[src/rtl/exec_mem_stage_if.sv]
// Bundle between the fetch/decode front end and the execute/memory stage.
// The front end drives operands and decoded control. The stage returns the
// write-back value, the next PC and the stall handshake.
interface exec_mem_stage_if;
  logic [15:0] PC;
  logic [15:0] PC_plus1;
  logic [15:0] branch_addr;
  logic [15:0] INSTR;
  logic [15:0] data1;
  logic [15:0] data2;
  logic [15:0] sign_ext_out;
  logic [2:0]  ALUop;
  logic        ALUsrc;
  logic        Jump;
  logic        Branch;
  logic        MemRead;
  logic        MemWrite;
  logic        MemToReg;
  logic [15:0] C;
  logic [15:0] PC_next;
  logic        stall;
  logic        wb_valid;
  logic        zero;

  modport master (
    output PC, PC_plus1, branch_addr, INSTR, data1, data2, sign_ext_out,
           ALUop, ALUsrc, Jump, Branch, MemRead, MemWrite, MemToReg,
    input  C, PC_next, stall, wb_valid, zero
  );

  modport slave (
    input  PC, PC_plus1, branch_addr, INSTR, data1, data2, sign_ext_out,
           ALUop, ALUsrc, Jump, Branch, MemRead, MemWrite, MemToReg,
    output C, PC_next, stall, wb_valid, zero
  );
endinterface

[src/rtl/exec_mem_stage.sv]
// Execute / memory / write-back stage of the single-cycle MCU.
// Contains the ALU, next-PC selection and a data memory with a fixed
// three-cycle access. A small FSM holds the front end while a load or
// store is in flight.
module exec_mem_stage #(
  parameter int DMEM_DEPTH = 256
) (
  input logic             clk,
  input logic             nClear,
  exec_mem_stage_if.slave bus
);
  localparam int AW = $clog2(DMEM_DEPTH);

  typedef enum logic [1:0] {IDLE, ACC, RESP} state_t;

  state_t        state;
  logic [AW-1:0] addr_q;
  logic [15:0]   wdata_q;
  logic [15:0]   rdata;
  logic          rd_q;
  logic          wr_q;

  logic [15:0]   op_b;
  logic [15:0]   alu_out;
  logic [15:0]   pc_sel;
  logic          mem_op;

  logic [15:0]   mem [DMEM_DEPTH];

  // ALU: 16-bit result, carries and overflow dropped
  always_comb begin
    op_b    = bus.ALUsrc ? bus.sign_ext_out : bus.data2;
    alu_out = '0;
    unique case (bus.ALUop)
      3'd0: alu_out = bus.data1 + op_b;
      3'd1: alu_out = bus.data1 - op_b;
      3'd2: alu_out = bus.data1 & op_b;
      3'd3: alu_out = bus.data1 | op_b;
      3'd4: alu_out = bus.data1 ^ op_b;
      3'd5: alu_out = bus.data1 << op_b[3:0];
      3'd6: alu_out = bus.data1 >> op_b[3:0];
      3'd7: alu_out = ($signed(bus.data1) < $signed(op_b)) ? 16'h0001 : 16'h0000;
      default: alu_out = '0;
    endcase
  end

  // Next-PC priority and stage outputs.
  // The stall signal comes combinationally from the state, so a memory
  // instruction holds the PC in the same cycle that it is decoded.
  always_comb begin
    mem_op = bus.MemRead | bus.MemWrite;
    bus.zero = (alu_out == 16'h0000);
    if (bus.Jump)
      pc_sel = {bus.PC_plus1[15:12], bus.INSTR[11:0]};
    else if (bus.Branch && bus.zero)
      pc_sel = bus.branch_addr;
    else
      pc_sel = bus.PC_plus1;
    bus.stall    = ((state == IDLE) && mem_op) || (state == ACC);
    bus.wb_valid = ~bus.stall;
    bus.PC_next  = bus.stall ? bus.PC : pc_sel;
    bus.C        = ((state == RESP) && bus.MemToReg) ? rdata : alu_out;
  end

  // Access FSM. The address and data are latched on entry to ACC, so
  // register-file updates during the stall cannot disturb the access.
  always_ff @(posedge clk) begin
    if (!nClear) begin
      state   <= IDLE;
      addr_q  <= '0;
      wdata_q <= '0;
      rd_q    <= 1'b0;
      wr_q    <= 1'b0;
      rdata   <= '0;
    end else begin
      unique case (state)
        IDLE: if (mem_op) begin
          addr_q  <= alu_out[AW-1:0];
          wdata_q <= bus.data2;
          wr_q    <= bus.MemWrite;
          rd_q    <= bus.MemRead & ~bus.MemWrite;  // a write wins over a read
          state   <= ACC;
        end
        ACC: begin
          if (rd_q) rdata <= mem[addr_q];
          state <= RESP;
        end
        RESP:    state <= IDLE;
        default: state <= IDLE;
      endcase
    end
  end

  // Memory array commit. It has no reset, and a reset during ACC
  // suppresses the pending write.
  always_ff @(posedge clk) begin
    if (nClear && (state == ACC) && wr_q)
      mem[addr_q] <= wdata_q;
  end
endmodule

[src/flat_wrapper.sv]
// flat-port wrapper written by rule: the top's interface ports become plain ports
module exec_mem_stage_flat 
#(
  parameter int DMEM_DEPTH = 256
)
  (clk, nClear, bus_PC, bus_PC_plus1, bus_branch_addr, bus_INSTR, bus_data1, bus_data2, bus_sign_ext_out, bus_ALUop, bus_ALUsrc, bus_Jump, bus_Branch, bus_MemRead, bus_MemWrite, bus_MemToReg, bus_C, bus_PC_next, bus_stall, bus_wb_valid, bus_zero);
  exec_mem_stage_if bus_i ();
  input logic clk;
  input logic nClear;
  input wire logic [$bits(bus_i.PC)-1:0] bus_PC;
  input wire logic [$bits(bus_i.PC_plus1)-1:0] bus_PC_plus1;
  input wire logic [$bits(bus_i.branch_addr)-1:0] bus_branch_addr;
  input wire logic [$bits(bus_i.INSTR)-1:0] bus_INSTR;
  input wire logic [$bits(bus_i.data1)-1:0] bus_data1;
  input wire logic [$bits(bus_i.data2)-1:0] bus_data2;
  input wire logic [$bits(bus_i.sign_ext_out)-1:0] bus_sign_ext_out;
  input wire logic [$bits(bus_i.ALUop)-1:0] bus_ALUop;
  input wire logic [$bits(bus_i.ALUsrc)-1:0] bus_ALUsrc;
  input wire logic [$bits(bus_i.Jump)-1:0] bus_Jump;
  input wire logic [$bits(bus_i.Branch)-1:0] bus_Branch;
  input wire logic [$bits(bus_i.MemRead)-1:0] bus_MemRead;
  input wire logic [$bits(bus_i.MemWrite)-1:0] bus_MemWrite;
  input wire logic [$bits(bus_i.MemToReg)-1:0] bus_MemToReg;
  output wire logic [$bits(bus_i.C)-1:0] bus_C;
  output wire logic [$bits(bus_i.PC_next)-1:0] bus_PC_next;
  output wire logic [$bits(bus_i.stall)-1:0] bus_stall;
  output wire logic [$bits(bus_i.wb_valid)-1:0] bus_wb_valid;
  output wire logic [$bits(bus_i.zero)-1:0] bus_zero;
  assign bus_i.PC = bus_PC;
  assign bus_i.PC_plus1 = bus_PC_plus1;
  assign bus_i.branch_addr = bus_branch_addr;
  assign bus_i.INSTR = bus_INSTR;
  assign bus_i.data1 = bus_data1;
  assign bus_i.data2 = bus_data2;
  assign bus_i.sign_ext_out = bus_sign_ext_out;
  assign bus_i.ALUop = bus_ALUop;
  assign bus_i.ALUsrc = bus_ALUsrc;
  assign bus_i.Jump = bus_Jump;
  assign bus_i.Branch = bus_Branch;
  assign bus_i.MemRead = bus_MemRead;
  assign bus_i.MemWrite = bus_MemWrite;
  assign bus_i.MemToReg = bus_MemToReg;
  assign bus_C = bus_i.C;
  assign bus_PC_next = bus_i.PC_next;
  assign bus_stall = bus_i.stall;
  assign bus_wb_valid = bus_i.wb_valid;
  assign bus_zero = bus_i.zero;
  exec_mem_stage #(.DMEM_DEPTH(DMEM_DEPTH)) u_core (.clk(clk), .nClear(nClear), .bus(bus_i));
endmodule
[config.mk]
export PLATFORM = ihp-sg13g2
export DESIGN_NAME = exec_mem_stage_flat
export DESIGN_NICKNAME = d
export VERILOG_FILES = /design/src/rtl/exec_mem_stage_if.sv /design/src/rtl/exec_mem_stage.sv /design/src/flat_wrapper.sv
export SDC_FILE = /design/constraint.sdc
export NUM_CORES = 2
export LEC_CHECK = 0
export CORE_ASPECT_RATIO = 0.5
export CORE_MARGIN = 18
export CORE_UTILIZATION = 45
export CTS_CLUSTER_SIZE = 8
export DETAILED_ROUTE_END_ITERATION = 7
export DONT_BUFFER_PORTS = 1
export PLACE_DENSITY_LB_ADDON = 0.3
export SLEW_MARGIN = 25
export SYNTH_ARGS = -nofsm -noshare
export SYNTH_HDL_FRONTEND = slang
export SYNTH_SLANG_ARGS = --single-unit
[constraint.sdc]
create_clock -name clk -period 3.7 [get_ports clk]
set_input_delay 0.37 -clock clk [delete_from_list [all_inputs] [get_ports clk]]
set_output_delay 0.37 -clock clk [all_outputs]
set_load 0.005 [all_outputs]
==> results by group <==
Critical path
  • Worst stage delay on the critical path: 310 ps
  • Most Frequent Cell on Critical Path: sg13g2_nand4_1
  • CP Cell Sequence: mux2_2 > buf_2 > mux2_1 > mux4_1 > and2_1 > a21o_1 > nor4_1 > nand4_1 > nor4_2 > buf_1 > nand4_1 > buf_4 > or4_1 > buf_4 > o21ai_1 > nand4_1
  • Slowest library cell on the worst path: sg13g2_or4_1
  • Category of the worst setup path launch point: input pin
  • Worst EP arrival: 3180 ps
  • Critical path class: in2out
  • Worst endpoint required time: 3330 ps
  • Critical path endpoint category: output port
  • Crit-path max FO: 32

Global routing
  • First-pass GRT wire length: 1130 mm
  • Antenna violations before repair: 21
  • GRT Util Overall: 0.116
  • Vias in the first global route: 125k
  • Residual overflow from global routing: 0
  • Largest net degree at the start of global routing: 40

STA
  • Slew at the pin closest to its max-slew limit: 1120 ps
  • Count of endpoints failing hold in the final timing report: 0
  • Setup ws final: 149 ps
  • Period utilization: 0.960
  • Max frequency: 282 MHz
  • Final worst path period need: 3550 ps
  • Pins Over Slew Limit: 0
  • Number of setup violations in the final report: 0
  • Worst slew slack as a fraction of its limit: 0.552
  • Pins over their fanout limit: 14
  • Worst clock skew: 42.4 ps

Yosys
  • Post-synthesis share of cell area spent on xor and xnor gates: 0.00107
  • Part of the Yosys area used for sequential elements: 0.575
  • Fraction of synthesized area in multiplexers: 0.355
  • Count of distinct cell types in the synthesized netlist: 39
  • Most common flop cell mapped by yosys: sg13g2_dfrbpq_1
  • Compound-Gate Fraction of Synth Area: 0.0121
  • Mean instance size in the synthesized netlist: 28.1 µm²
  • Combinational family with the most area after synthesis: multiplexers
  • Simple-gate share of the synthesized area: 0.0211
  • Number of instances in the synthesized netlist: 12.6k
  • Mapped Area: 353000 µm²
  • FF+latch count, synth: 4140
  • Ys Warns: 1

Clock network
  • Sinks on Clock Net: 4140
  • Clock slew seen by the registers of the worst setup and hold paths: 20 ps
  • Total number of H-tree levels: 7
  • Latest clock arrival within the worst-skew pair: 550 ps
  • Maximum buffer depth of the clock tree: 4
  • TritonCTS clock tree: done
  • CTS buffer count: 655
  • Clock tree root buffer cell: sg13g2_buf_16

Final layout
  • Share of final-layout standard cells stronger than drive strength 1: 0.0757
  • Fill cell count: 38.1k
  • Final net count: 18.1k
  • Area growth, synth to finish: 20.2%
  • Non-filler instance count after layout: 18.2k
  • Commonest non-fill, non-tap cell in the layout: sg13g2_mux2_1
  • Layout Utilization: 0.543
  • Highest-count cells in the layout ignoring fill and taps: sg13g2_mux2_1, sg13g2_dfrbpq_1, sg13g2_tiehi, sg13g2_buf_1, sg13g2_mux4_1

Place
  • Dpl cells: 17.3k
  • Setup slack at placement: 27.5 ps
  • GPL Wtd Cong: 0.493
  • Count of input and output buffers: 0
  • Total half-perimeter wirelength after legalization and detailed placement: 607 mm

Floorplanning
  • Horizontal extent of the die: 1.29 mm
  • Well-Tap Cells: 0
  • Number of top-level design ports: 158
  • Vertical die dimension: 662 µm
  • Die ar.: 853000 µm²
  • Initial core utilization: 0.452
  • Standard cell core area: 781000 µm²
  • Num rows: 165

Power and ir drop
  • Total power draw: 0.112 W
  • Cell Pwr Density: 264 nW/µm²
  • Largest vdd supply drop: 10400 µV
  • Lkg Pwr: 25400 nW

Routing
  • Post-detailed-route wirelength per cell: 44.2 µm
  • WL Metal4: 17.1 mm
  • Number of vias after detailed routing: 116k
  • Uppermost layer routed: Metal5
  • Detailed Route Iter0 Violations: 6116
  • Number of iterations in the first detailed-routing pass: 5
  • Antenna-violating nets left: 0
  • Post-detailed-routing wire length: 802 mm
  • Routed length on Metal2: 379 mm
  • Metal3 layer wire length in the routed design: 402 mm
  • Number of vias per cell after detailed routing: 6.39
  • Remaining routing DRC violations: 0

Min path
  • Hold Crit Class: in2reg

Outcome
  • Failing checks: max-fanout violations
  • Outcome: finished, violations left

Job
  • Max-cap violations: 0
## critical path: cells and delay by family
family,cells,cell delay (ps)
muxes,3,720
and+or+nand+nor,7,1340
AOI/OAI and AO/OA,2,210
buffers and inverters,4,540
## path summary, 6_finish.rpt
check	start	endpoint	slack [ps]	cells after the start
hold reg to reg	u_core.mem[94][0]	u_core.mem[94][0]	310	1
setup / recovery	bus_ALUsrc	bus_PC_next[14]	150	16
hold / removal	nClear	u_core.rd_q	310	3
setup reg to reg	u_core.addr_q[1]	u_core.rdata[1]	400	13
## stage by stage
| step | hold slack [ps] | TNS, ps | instance area [µm²] |
|---|---|---|---|
| 6_report | 311 | 0 | 424000 |
| 5_1_grt | 124 | -27.4 | 424000 |
| 4_1_cts | 122 | 0 | 424000 |
| 3_5_place_dp | 309 | 0 | 389000 |
| 3_3_place_gp | 308 | -544 | 389000 |
| 2_1_floorplan | 299 | 0 | 383000 |
## report_power, final
group	internal [W]	total [W]	switching [W]
registers	0.0608	0.0610	0.000153
clock network	0.0292	0.0438	0.0145
logic	0.00385	0.00727	0.00342
## routing by layer
metal   track usage  vias to the layer above
Metal1            -                    58000
Metal2        0.249                    55800
Metal3        0.215                     2042
Metal4      0.00182                       92
Metal5      0.00130                        -
## sequential cells by signal (all words and copies together), names as in the netlist
| signal | cells |
|---|---|
| u_core.rd_q | 1 |
| u_core.wdata_q | 16 |
| u_core.wr_q | 1 |
| u_core.addr_q | 8 |
| u_core.mem | 4096 |
| u_core.state | 2 |
| u_core.rdata | 16 |
## kinds of logic after synthesis
kind of cell | Yosys count
simple gates | 881
flops | 4140
mux | 5479
other cells | 1
buf+inv | 1631
compound gates | 402
xor+xnor | 26
## repair_timing
item,in CTS,in global routing
setup endpoints to repair,0,17
hold buffers,21,0
endpoints found under the hold margin,40,0
gates resized for setup,0,18
setup buffers,0,22
## Yosys cell counts, types with 9 or more instances
cell type / number / area share
sg13g2_dfrbpq_1: 4140 / 0.57
sg13g2_nand2_1: 367 / 0.0075
sg13g2_a22oi_1: 142 / 0.0044
sg13g2_nand2b_1: 21 / 0.00054
sg13g2_nand4_1: 65 / 0.0020
sg13g2_nor2_1: 143 / 0.0029
sg13g2_o21ai_1: 101 / 0.0026
sg13g2_and2_1: 67 / 0.0017
sg13g2_nor2b_1: 28 / 0.00072
sg13g2_a21o_1: 20 / 0.00072
sg13g2_buf_2: 68 / 0.0017
sg13g2_nand3b_1: 9 / 0.00032
sg13g2_buf_1: 1479 / 0.030
sg13g2_mux2_1: 4181 / 0.22
sg13g2_a21oi_1: 86 / 0.0022
sg13g2_xnor2_1: 23 / 0.00095
sg13g2_buf_4: 28 / 0.0012
sg13g2_buf_8: 17 / 0.0011
sg13g2_or4_1: 9 / 0.00037
sg13g2_and3_1: 11 / 0.00040
sg13g2_inv_1: 31 / 0.00048
sg13g2_nand3_1: 50 / 0.0013
sg13g2_mux4_1: 1296 / 0.14
sg13g2_nor3_1: 49 / 0.0013
sg13g2_a221oi_1: 52 / 0.0021
sg13g2_nor4_1: 15 / 0.00046
sg13g2_or2_1: 25 / 0.00064
## area by class of cell
type / instances / area, µm² / share of cell area
sequential: 4140 / 203000 / 0.478
multi-input combinational: 6788 / 137000 / 0.324
clock buffer: 745 / 33800 / 0.0797
tie: 4140 / 30000 / 0.0708
timing repair buffer: 2246 / 19600 / 0.0462
antenna: 66 / 359 / 0.000847
inverter: 33 / 183 / 0.000432
clock inverter: 2 / 14.5 / 0.0000342
Power figures use the tool's default switching activity.
